**src/rtl/alu_seq.sv**
```systemverilog
// Registered, handshaked ALU: half-add, subtract, and iterative one-bit-per-cycle
// logical shifts. One operation in flight; the result is held until the consumer takes it.
module alu_seq #(
    parameter int WIDTH = 8,
    parameter int SHW   = $clog2(WIDTH)
) (
    input  logic             clk,
    input  logic             rst_n,
    input  logic             in_vld,
    output logic             in_rdy,
    input  logic [WIDTH-1:0] A,
    input  logic [WIDTH-1:0] B,
    input  logic [1:0]       mode,
    input  logic [SHW-1:0]   shamt,
    output logic             out_vld,
    input  logic             out_rdy,
    output logic [WIDTH-1:0] Y,
    output logic             C,
    output logic             V,
    output logic             N,
    output logic             Z
);

    typedef enum logic [1:0] {IDLE, SHIFT, DONE} state_t;

    state_t           state_q, state_d;
    logic [WIDTH-1:0] y_q, y_d;
    logic             c_q, c_d;
    logic             v_q, v_d;
    logic [SHW-1:0]   cnt_q, cnt_d;
    logic             left_q, left_d;

    logic             accept;
    logic [WIDTH:0]   sum_half;
    logic [WIDTH:0]   sum_sub;

    assign accept   = in_vld & in_rdy;
    assign sum_half = {2'b00, A[WIDTH-1:1]} + {1'b0, B};
    // Extra top bit captures carry-out, i.e. "no borrow" for the subtract.
    assign sum_sub  = {1'b0, A} + {1'b0, ~B} + {{WIDTH{1'b0}}, 1'b1};

    always_ff @(posedge clk or negedge rst_n) begin
        if (!rst_n) begin
            state_q <= IDLE;
        end else begin
            state_q <= state_d;
        end
    end

    always_comb begin
        state_d = state_q;
        case (state_q)
            IDLE: begin
                if (accept) begin
                    if (mode[1] && (shamt != '0)) begin
                        state_d = SHIFT;
                    end else begin
                        state_d = DONE;
                    end
                end
            end
            SHIFT: begin
                if (cnt_q == SHW'(1)) begin
                    state_d = DONE;
                end
            end
            DONE: begin
                if (out_rdy) begin
                    state_d = IDLE;
                end
            end
            default: state_d = IDLE;
        endcase
    end

    always_comb begin
        in_rdy  = (state_q == IDLE);
        out_vld = (state_q == DONE);
    end

    always_comb begin
        y_d    = y_q;
        c_d    = c_q;
        v_d    = v_q;
        cnt_d  = cnt_q;
        left_d = left_q;
        if (accept) begin
            case (mode)
                2'b00: begin
                    y_d = sum_half[WIDTH-1:0];
                    c_d = sum_half[WIDTH];
                    v_d = 1'b0;
                end
                2'b01: begin
                    y_d = sum_sub[WIDTH-1:0];
                    c_d = sum_sub[WIDTH];
                    v_d = (A[WIDTH-1] != B[WIDTH-1]) & (sum_sub[WIDTH-1] != A[WIDTH-1]);
                end
                default: begin
                    y_d    = A;
                    c_d    = 1'b0;
                    v_d    = 1'b0;
                    cnt_d  = shamt;
                    left_d = mode[0];
                end
            endcase
        end else if (state_q == SHIFT) begin
            if (left_q) begin
                y_d = {y_q[WIDTH-2:0], 1'b0};
                c_d = y_q[WIDTH-1];
            end else begin
                y_d = {1'b0, y_q[WIDTH-1:1]};
                c_d = y_q[0];
            end
            cnt_d = cnt_q - SHW'(1);
        end
    end

    always_ff @(posedge clk or negedge rst_n) begin
        if (!rst_n) begin
            y_q    <= '0;
            c_q    <= 1'b0;
            v_q    <= 1'b0;
            cnt_q  <= '0;
            left_q <= 1'b0;
        end else begin
            y_q    <= y_d;
            c_q    <= c_d;
            v_q    <= v_d;
            cnt_q  <= cnt_d;
            left_q <= left_d;
        end
    end

    assign Y = y_q;
    assign C = c_q;
    assign V = v_q;
    assign N = y_q[WIDTH-1];
    assign Z = (y_q == '0);

endmodule

```
**config.mk**
```make
export PLATFORM = asap7
export DESIGN_NAME = alu_seq
export DESIGN_NICKNAME = d
export VERILOG_FILES = /design/src/rtl/alu_seq.sv
export SDC_FILE = /design/constraint.sdc
export NUM_CORES = 1
export LEC_CHECK = 0
export BUFFER_PORTS_ARGS = -buffer_cell BUFx2_ASAP7_75t_R
export CORE_ASPECT_RATIO = 0.8
export CORE_MARGIN = 2.5
export CORE_UTILIZATION = 55
export CORNER = TC
export CTS_BUF_LIST = BUFx16f_ASAP7_75t_R
export DETAILED_ROUTE_END_ITERATION = 16
export PLACE_DENSITY = 0.8
export SLEW_MARGIN = 25
export SYNTH_ARGS = -nofsm -noshare
export SYNTH_HDL_FRONTEND = slang
export SYNTH_SLANG_ARGS = --single-unit
```
**constraint.sdc**
```tcl
# times in ps, capacitances in fF
create_clock -name clk -period 407 [get_ports clk]
set_clock_uncertainty 15 [all_clocks]
set_input_delay 81.4 -clock clk [delete_from_list [all_inputs] [get_ports clk]]
set_output_delay 81.4 -clock clk [all_outputs]
set_load 2 [all_outputs]
```
After elaboration in Yosys (flattened, before gate mapping). Index checks and enable logic that the tools add are counted.

Add/sub/neg operators: 4. Equal/unequal tests: 10. Mux-type cells: 17. Bitwise gates (word level): 4. Reduce and logical (&&, ||, !) cells: 10.

Operator list (number): $mux 8 (3); $pmux 8 s2 (1); $add 7x8->9 (1); $add 8x8->9 (1); $add 9x1->9 const B (1); $mux 3 (3); $logic_not 8->1 (1); $mux 2 (4); $not 8->8 (1); $pmux 2 s3 (1); $eq 2x1->1 const B (2); $logic_not 2->1 (2); $mux 1 (4); $ne 2x1->1 const B (2); $ne 2x2->1 const B (2); $reduce_and 2->1 (2); $eq 3x1->1 const B (1); $reduce_and 3->1 (1); $reduce_bool 3->1 (1); $sub 3x1->3 const B (1); $and 1x1->1 (2); $eq 2x2->1 const B (1); $ne 1x1->1 (2); $pmux 1 s2 (1); 4 further kinds (4).

Flip-flop bits (word level): 16. Bits of input ports: 25. Word-level logic and storage cells: 51.

Logic depth before layout (Yosys ltp). Gate-level depths: netlist (run 1).

Depth after elaboration: 6. Depth in mapped cells: 9.

Worst setup path after synthesis (run 1). Ideal clock, no wire load.

Kind: input to register. From: input port A[0]. To: register y_q[6] (netlist: Y[6]). Library setup time: 21.2 ps. Arrival time: 302.3 ps. Data required time: 370.8 ps. Slack: 68.5 ps. Cell stages on the path: 9. Buffers on the path: 0. Cell sequence: INVx1 -> AND2x2 -> FAx1 -> MAJx2 -> AO221x1 -> AND2x2 -> XNOR2x1 -> AO221x1 -> AO221x1.

Word-level cells in the longest chain between the ends: 4.

RTL lines: start, declared (line 11) `input logic [WIDTH-1:0] A,`; $add 8x8->9 (line 40) `assign sum_sub = {1'b0, A} + {1'b0, ~B} + {{WIDTH{1'b0}}, 1'b1};`; $add 9x1->9 (line 40); $pmux 8 s2 (line 88) `case (mode)`; $mux 8 (line 87) `if (accept) begin`; end signal, assigned (line 127) `y_q <= y_d;`; end, declared (line 27) `logic [WIDTH-1:0] y_q, y_d;`.

No other way between the ends. A chain may end at the register's enable or synchronous reset.

Worst setup path after layout (run 1).
From: input port A[1]. To: register y_q[6] (netlist: Y[6]).

Word-level cells in the longest chain between the ends: 4.

RTL lines (line): $add 8x8->9 (40); $add 9x1->9 (40); $pmux 8 s2 (*) (88); $mux 8 (*) (87).

Mark *: on every way between the ends. The rest lies on a longest branch, timed or not.

==> impl_metrics.yaml, run 1 <==
synthesis:
  netlist_instances: 231
  ys_ff_latch: 16
  synthSimpleGateAreaFrac: 0.1952
  yosys-top-cells-area: "DFFASRHQNx1 21%, AO221x1 8.2%, XNOR2x2 6.2%, INVx1 5.5%, AO21x1 5.2%"
  ys_types: 40
  synth_xor_area_frac: 0.1084
  ys_seq_area_frac: 0.2137
  yosysTopAreaCellShare: 0.2137
  synth-adder-area-share: 0.05598
  synth_top_area_cell: "DFFASRHQNx1"
  syn-cell-area_um2: 28.39
  yosysMostFrequentCell: "INVx1"
  synth_compound_gate_area_share: 0.3133
  synth_area_per_cell_um2: 0.1229
  ys_async_sr_fraction: 1.000
  synthTopCellsByCount: "36 x INVx1, 17 x AO21x1, 16 x AO221x1, 16 x DFFASRHQNx1, 14 x NAND2x1"
  ys.flop_type: "DFFASRHQNx1"
  synth_comb_area_leader: "compound AO/OA/AOI/OAI gates"
  yosys_warnings: 1
sta:
  timing_hold_violations_final: 0
  setup_tns_ps: 0
  finalMaxSlewViolations: 0
  finalCritPeriodShare: 0.8252
  setup_violations: 0
  tightest_slew_ps: 94.27
  whs_ps: 38.37
  min_period_ps: 335.9
  max-slew-margin-rel: 0.7054
  timing.fmax_mhz: 2977
  rsz0062_at_grt: "no"
routing:
  wirelength_um: 607
  post_drt_wl_per_cell_um: 1.903
  drt_iter0_drc: 142
  ant_nets: 0
  drt-vias-per-instance: 7.179
  vias: 2290
  drc: 0
  drt-pass1-iter-count: 4
global_route:
  grt_overflow: 0
  grtUsageTotal: 0.04917
  grt_pass1_vias: 2024
  grt_max_degree: 17
  grt_pass1_wl_um: 986
floorplan:
  initial_core_util: 0.5720
  ios: 39
  fp.dieH_um: 11.43
  dieArea_um2: 148.9
  core_area_um2: 49.63
  rows: 23
  die_width_um: 13.03
clock_tree:
  cts-root-buf: "BUFx16f"
  clk_pin_slew_ps: 9
  h-tree-depth: 1
  cts_setup_buffers: 0
  cts_resized: 0
  clk_latency_ps: 36
  numClockSinks: 16
  ctsLongestPathBuffers: 2
  hold_buffers: 0
  cts_made_buffers: 3
  cts_tree: "done"
final_layout:
  nNetsFinal: 301
  antennaDiodeCount: 0
  area_growth_pct: 15.36
  regArea_um2: 6.065
  drive_gt1_frac: 0.3846
  post-route-util: 0.6598
  fillers: 273
  finalInstanceArea_um2: 32.75
  multiInputGateArea_um2: 19.10
placement:
  dpl.hpwl_um: 495.7
  port_buffers: 38
  place_congestion: 0.5434
  dpl_cell_area_um2: 31.73
setup_path:
  worstPathRequired_ps: 421
  start_kind: "input port"
  worst_setup_path_end_kind: "register"
  arrival_ps: 350
  path_max_fanout: 6
  crit_type: "input port to register"
  rrSetupSlack_ps: 125
pwr:
  peakVddDrop_mv: 4.474
  pwr_density_cell_nw_per_um2: 11450
  p_leak_nw: 21.79
run:
  cap_violations: 0
status:
  status: "complete, no violations"
min_path:
  hp-class: "input port to asynchronous set/reset pin"
==> registers in the layout, summed over array words and instances, names as in the netlist <==
register  count
C             1
V             1
Y             8
cnt_q         3
left_q        1
state_q       2
==> cell families (layout without fill, tap and decap cells) <==
logic type,count (synthesis),count (layout)
fa+ha+maj,11,11
buf+inv,53,80
compound gates,71,71
flops,16,16
other cells,1,16
simple gates,60,60
xor+xnor,19,19
==> report_power, final <==
| group | total, W | switching [W] | internal [W] |
|---|---|---|---|
| Clock | 0.0000716 | 0.0000200 | 0.0000516 |
| Combinational | 0.000199 | 0.0000989 | 0.000100 |
| Sequential | 0.000104 | 0.0000269 | 0.0000774 |
| Total | 0.000375 | 0.000146 | 0.000229 |
==> path summary, 6_finish.rpt <==
| path | from | to | depth (start not counted) |
|---|---|---|---|
| worst max-delay path | A[1] | Y[6]$_DFFE_PN0P_ | 10 |
| worst min-delay path | rst_n | cnt_q[2]$_DFFE_PN0P_ | 1 |
| worst max register to register | state_q[1]$_DFFE_PN0P_ | cnt_q[2]$_DFFE_PN0P_ | 5 |
| worst min register to register | V$_DFFE_PN0P_ | V$_DFFE_PN0P_ | 2 |
| max in group asynchronous | rst_n | Y[2]$_DFFE_PN0P_ | 1 |
| min in group clk | out_rdy | state_q[1]$_DFFE_PN0P_ | 3 |
==> worst max-delay path, stage by stage <==
cell and delay (ps):
BUFx2 25, AND2x2 26, FAx1 28, INVx1 16, MAJx2 31, AO221x1 32, NAND2x1 16, XNOR2x2 36
AO221x1 27, AO221x1 30
==> through the flow <==
stage	power (W)	instances	setup WS, ps
finish	0.0003748	319	71.14
global route	0.0003895	319	60.19
CTS	0.0003764	319	71.30
detailed placement	0.0003041	315	33.59
global placement	0.0003027	315	36.30
floorplan	0.0002660	246	68.47
==> final cells by class <==
class	instances	share of cell area
Multi-Input combinational cell	161	0.5833
Sequential cell	16	0.1852
Timing Repair Buffer	38	0.08459
Inverter	38	0.05343
Tap cell	46	0.04096
Clock buffer	3	0.02939
Tie cell	16	0.02137
Clock inverter	1	0.001781
==> cell usage in the layout, fill, tap and decap left out, drive strengths merged <==
cell type	n
XNOR2	13
OA21	1
MAJ	9
AO222	2
OA22	2
AO221	18
TIEHI	16
OR3	8
AOI21	1
NAND2	14
DFFASRHQN	16
AND4	5
NAND3	1
OR2	2
OA211	10
FA	2
OR4	1
NOR2	9
AO21	17
INV	39
AND2	13
AO22	6
AND3	5
XOR2	6
OAI22	1
AO31	1
AOI22	3
AO32	4
OAI21	4
AOI211	1
AND5	2
BUF	41
==> per-layer routing <==
metal / global-route usage / up-vias / wire length [µm]
M7: 0 / - / 0
M1: - / 885 / -
M4: 0.01405 / 24 / 75
M5: 0.02505 / 0 / 36
M3: 0.08498 / 161 / 264
M2: 0.1173 / 1220 / 231
M6: 0 / 0 / 0
Power figures use the tool's default switching activity.
==> run 2: changes to the inputs <==
Settings changed: CORE_UTILIZATION 55 to 52, PLACE_DENSITY 0.8 to 0.79.
Clock period 407 ps to 280 ps, I/O delays scaled along.
==> impl_metrics.yaml, run 2 (synthesis results as in run 1) <==
sta:
  timing_hold_violations_final: 0
  layout_setup_ws_ps: -10.82
  rsz0062_at_grt: "yes"
  setup_tns_ps: -10.82
  min_period_ps: 290.8
  setup_violations: 1
  max-slew-margin-rel: 0.7452
  finalMaxSlewViolations: 0
  tightest_slew_ps: 81.53
  finalCritPeriodShare: 1.039
  timing.fmax_mhz: 3439
status:
  status: "finished with violations"
  violations: "setup timing"
run:
  cap_violations: 0
placement:
  place_congestion: 0.5561
  dpl_cell_area_um2: 35.28
  dpl.hpwl_um: 589.8
  port_buffers: 38
routing:
  post_drt_wl_per_cell_um: 2.022
  wirelength_um: 728
  drt-pass1-iter-count: 3
  ant_nets: 0
  vias: 2498
  drc: 0
  drt-vias-per-instance: 6.939
  drt_iter0_drc: 88
final_layout:
  layout_commonest_cell: "BUFx3"
  fillers: 278
  finalInstanceArea_um2: 37.44
  nNetsFinal: 342
  drive_gt1_frac: 0.4777
  final_cell_mix: "38 x BUFx3, 33 x BUFx2, 32 x INVx1"
  antennaDiodeCount: 0
  largest_reg_flops: 8
  area_growth_pct: 31.90
clock_tree:
  clk_latency_ps: 36
  h-tree-depth: 1
  hold_buffers: 0
  ctsLongestPathBuffers: 2
  cts_tree: "done"
  clk_pin_slew_ps: 9
  cts_made_buffers: 3
  numClockSinks: 16
  cts-root-buf: "BUFx16f"
floorplan:
  rows: 23
  fp.dieH_um: 11.61
  core_area_um2: 50.97
  ios: 39
  initial_core_util: 0.5569
  die_width_um: 13.26
  dieArea_um2: 153.9
global_route:
  grt_pass1_wl_um: 1117
  grt_max_degree: 17
  grt_overflow: 0
  grt_pass1_vias: 2333
  grtUsageTotal: 0.05390
setup_path:
  critPathSlowestCell: "XNOR2x2"
  crit_chain: "BUFx12f > AND2x4 > FAx1 > INVx1 > MAJx2 > AO221x1 > NAND2x1 > XNOR2x2 > AO221x1 > AO221x1"
  start_kind: "input port"
  path_max_fanout: 4
  crit_buf_inv: 2
  worstPathRequired_ps: 293
  arrival_ps: 304
  critical_path.most_common_cell: "AO221x1"
  crit_family: "compound AO/OA/AOI/OAI gates"
  crit_type: "input port to register"
  worst_setup_path_end_kind: "register"
  cpPeakStageDelay_ps: 35
pwr:
  peakVddDrop_mv: 9.354
  p_leak_nw: 28.11
  total_power_w: 0.0005787
  pwr_density_cell_nw_per_um2: 15460
min_path:
  hp-class: "input port to asynchronous set/reset pin"
run 2: layer usage:
| metal | track usage | vias to the layer above | wire [µm] | share of wire |
|---|---|---|---|---|
| M1 | - | 967 | - | - |
| M2 | 0.1169 | 1349 | 264 | 0.36 |
| M3 | 0.1104 | 155 | 353 | 0.48 |
| M4 | 0.01343 | 27 | 73 | 0.10 |
| M5 | 0.01917 | 0 | 37 | 0.051 |
| M6 | 0 | 0 | 0 | 0 |
| M7 | 0 | - | 0 | 0 |
run 2: power by group:
part,internal (W),switching [W],total (W)
Clock,0.0000750,0.0000286,0.000104
Combinational,0.000167,0.000162,0.000329
Sequential,0.000113,0.0000340,0.000147
Total,0.000354,0.000224,0.000579
run 2: layout make-up:
type | count | area [µm²] | area share
tap | 46 | 1.341 | 0.03583
tie | 16 | 0.6998 | 0.01869
clock inverter | 1 | 0.05832 | 0.001558
sequential | 16 | 6.065 | 0.1620
inverter | 38 | 1.910 | 0.05101
multi-input combinational | 161 | 19.22 | 0.5132
clock buffer | 3 | 0.9623 | 0.02570
timing repair buffer | 79 | 7.188 | 0.1920
run 2: final timing paths:
path | start | end | slack, ps | cells past startpoint
hold reg to reg | C$_DFFE_PN0P_ | C$_DFFE_PN0P_ | 65 | 2
setup / recovery | B[0] | Y[6]$_DFFE_PN0P_ | -11 | 10
max in group asynchronous | rst_n | state_q[1]$_DFFE_PN0P_ | 219 | 1
min in group clk | out_rdy | state_q[1]$_DFFE_PN0P_ | 34 | 3
setup reg to reg | state_q[0]$_DFFE_PN0P_ | Y[6]$_DFFE_PN0P_ | 19 | 5
hold / removal | rst_n | cnt_q[2]$_DFFE_PN0P_ | 14 | 1
run 2: per-stage QoR:
stage | hold slack [ps] | util | instances | setup WS [ps]
floorplan | 19.84 | - | 246 | -29.42
global placement | 51.09 | 0.6922 | 352 | -65.30
detailed placement | 51.50 | 0.6922 | 352 | -69.62
CTS | 14.15 | 0.7251 | 357 | -9.174
global route | 14.35 | 0.7346 | 360 | -16.43
finish | 13.61 | 0.7346 | 360 | -10.82
run 2: repair_timing:
action                     CTS  global route
setup buffers                1             3
setup endpoints to repair    6             6
pin swaps                   13            15
resized for setup           15             4
==> run 3: changes to the inputs <==
Settings changed: CORE_UTILIZATION 52 to 40, PLACE_DENSITY 0.79 to not set.
==> impl_metrics.yaml, run 3 (synthesis results as in run 1) <==
setup_path:
  rrSetupSlack_ps: 29
  startpoint: "A[0]"
  critPathSlowestCell: "MAJx2"
  r2r-start: "state_q[0]$_DFFE_PN0P_"
  worstPathRequired_ps: 282
  crit_type: "input port to register"
  cpPeakStageDelay_ps: 36
  path_max_fanout: 2
  critical_path.most_common_cell: "AO221x1"
  arrival_ps: 288
  worst_setup_path_end_kind: "register"
  crit_chain: "BUFx12f > INVx8 > AND2x4 > FAx1 > MAJx2 > AO221x1 > AND2x2 > XNOR2x1 > BUFx3 > OAI21x1 > AO221x1"
  start_kind: "input port"
clock_tree:
  ctsLongestPathBuffers: 2
  cts_tree: "done"
  h-tree-depth: 1
  clk_latency_ps: 37
  numClockSinks: 16
  clk_pin_slew_ps: 10
  cts_made_buffers: 3
  cts-root-buf: "BUFx16f"
  hold_buffers: 0
global_route:
  grt_overflow: 0
  grtUsageTotal: 0.04587
  global_route.usage.m2: 0.1067
  grt_pass1_vias: 2262
  grt_pass1_wl_um: 1103
  grt_max_degree: 17
  busiest_layer: "M2"
  grt_use_m3: 0.08195
  m4_usage: 0.01596
routing:
  drt-vias-per-instance: 6.545
  wirelength_um: 683
  ant_nets: 0
  drt-pass1-iter-count: 4
  drc: 0
  drt_iter0_drc: 85
  vias: 2415
  post_drt_wl_per_cell_um: 1.851
pwr:
  clkPwrFrac: 0.182
  pwr-share-comb: 0.559
  pwr_density_cell_nw_per_um2: 15120
  seq_power_share: 0.259
  switching_power_w: 0.0002174
  p_leak_nw: 28.24
  sw_frac_of_total: 0.3803
  internal_power_w: 0.0003541
  peakVddDrop_mv: 5.034
sta:
  min_period_ps: 286.3
  setup_tns_ps: -6.264
  timing_hold_violations_final: 0
  max-slew-margin-rel: 0.7550
  timing.fmax_mhz: 3493
  layout_setup_ws_ps: -6.264
  setup_violations: 1
  tightest_slew_ps: 78.40
  finalMaxSlewViolations: 0
  finalCritPeriodShare: 1.022
  whs_ps: 12.89
  rsz0062_at_grt: "yes"
floorplan:
  core_area_um2: 68.10
  die_width_um: 14.42
  fp.dieH_um: 12.53
  initial_core_util: 0.4168
  dieArea_um2: 180.7
  ios: 39
  rows: 27
final_layout:
  finalInstanceArea_um2: 37.79
  nNetsFinal: 343
  final_cell_mix: "38 x BUFx3, 34 x BUFx2, 33 x INVx1"
  layout_commonest_cell: "BUFx3"
  largest_reg_flops: 8
  drive_gt1_frac: 0.4762
  area_growth_pct: 33.13
  antennaDiodeCount: 0
run:
  cap_violations: 0
status:
  violations: "setup timing"
  status: "finished with violations"
placement:
  port_buffers: 38
  dpl_cell_area_um2: 35.87
  dpl.hpwl_um: 578.1
  place_congestion: 0.5489
min_path:
  hp-class: "input port to asynchronous set/reset pin"
-- run 3: cell count changes in the layout (fill, tap and decap cells not counted) --
cell	change
INVx2	-1
BUFx4f	-2
BUFx2	+1
BUFx6f	+2
INVx1	+1
-- run 3: per-stage QoR --
stage	utilization	worst slack, ps	std cells	total power (W)
3_5_place_dp	0.5267	-69.90	362	0.0004676
6_report	0.5549	-6.264	369	0.0005715
4_1_cts	0.5549	-5.430	369	0.0005765
3_3_place_gp	0.5267	-66.00	362	0.0004658
5_1_grt	0.5549	-11.52	369	0.0005984
2_1_floorplan	-	-29.42	246	0.0003890
-- run 3: worst paths after layout --
path	cells past startpoint	end
setup / recovery	11	Y[6]$_DFFE_PN0P_
hold / removal	1	V$_DFFE_PN0P_
min in group clk	3	state_q[1]$_DFFE_PN0P_
setup reg to reg	5	Y[6]$_DFFE_PN0P_
max in group asynchronous	1	Y[4]$_DFFE_PN0P_
hold reg to reg	2	V$_DFFE_PN0P_
-- run 3: cell type report --
| class | count | area [µm²] |
|---|---|---|
| clock buffer | 3 | 0.9623 |
| clock inverter | 1 | 0.05832 |
| fill | 424 | 30.31 |
| inverter | 38 | 1.895 |
| multi-input combinational | 161 | 19.22 |
| sequential | 16 | 6.065 |
| tap | 54 | 1.575 |
| tie | 16 | 0.6998 |
| timing repair buffer | 80 | 7.319 |
-- run 3: per-layer routing --
layer  wire length (µm)  vias to the layer above  share of wire
M1                    -                      969              -
M3                  281                      109           0.41
M2                  299                     1317           0.44
M4                   63                       20          0.092
M7                    0                        -              0
M5                   38                        0          0.056
M6                    0                        0              0
-- run 3: worst max-delay path, delay by kind of cell --
kind            cells  cell delay (ps)
simple gates        2               41
compound gates      3               66
buf+inv             3               40
fa+ha+maj           2               61
xor+xnor            1               22
-- run 3: power by group through the flow --
stage / clock (W) / sequential, W / combinational [W]
detailed placement: 0 / 0.000150 / 0.000318
CTS: 0.000105 / 0.000148 / 0.000323
global route: 0.000109 / 0.000151 / 0.000339
finish: 0.000104 / 0.000148 / 0.000319
floorplan: 0 / 0.000141 / 0.000248
global placement: 0 / 0.000149 / 0.000317
-- run 3: timing repair --
item | 4_1_cts | 5_1_grt
cloned | 0 | 0
setup endpoints to repair | 5 | 2
resized for setup | 14 | 0
setup buffers | 3 | 0
pin swaps | 12 | 3
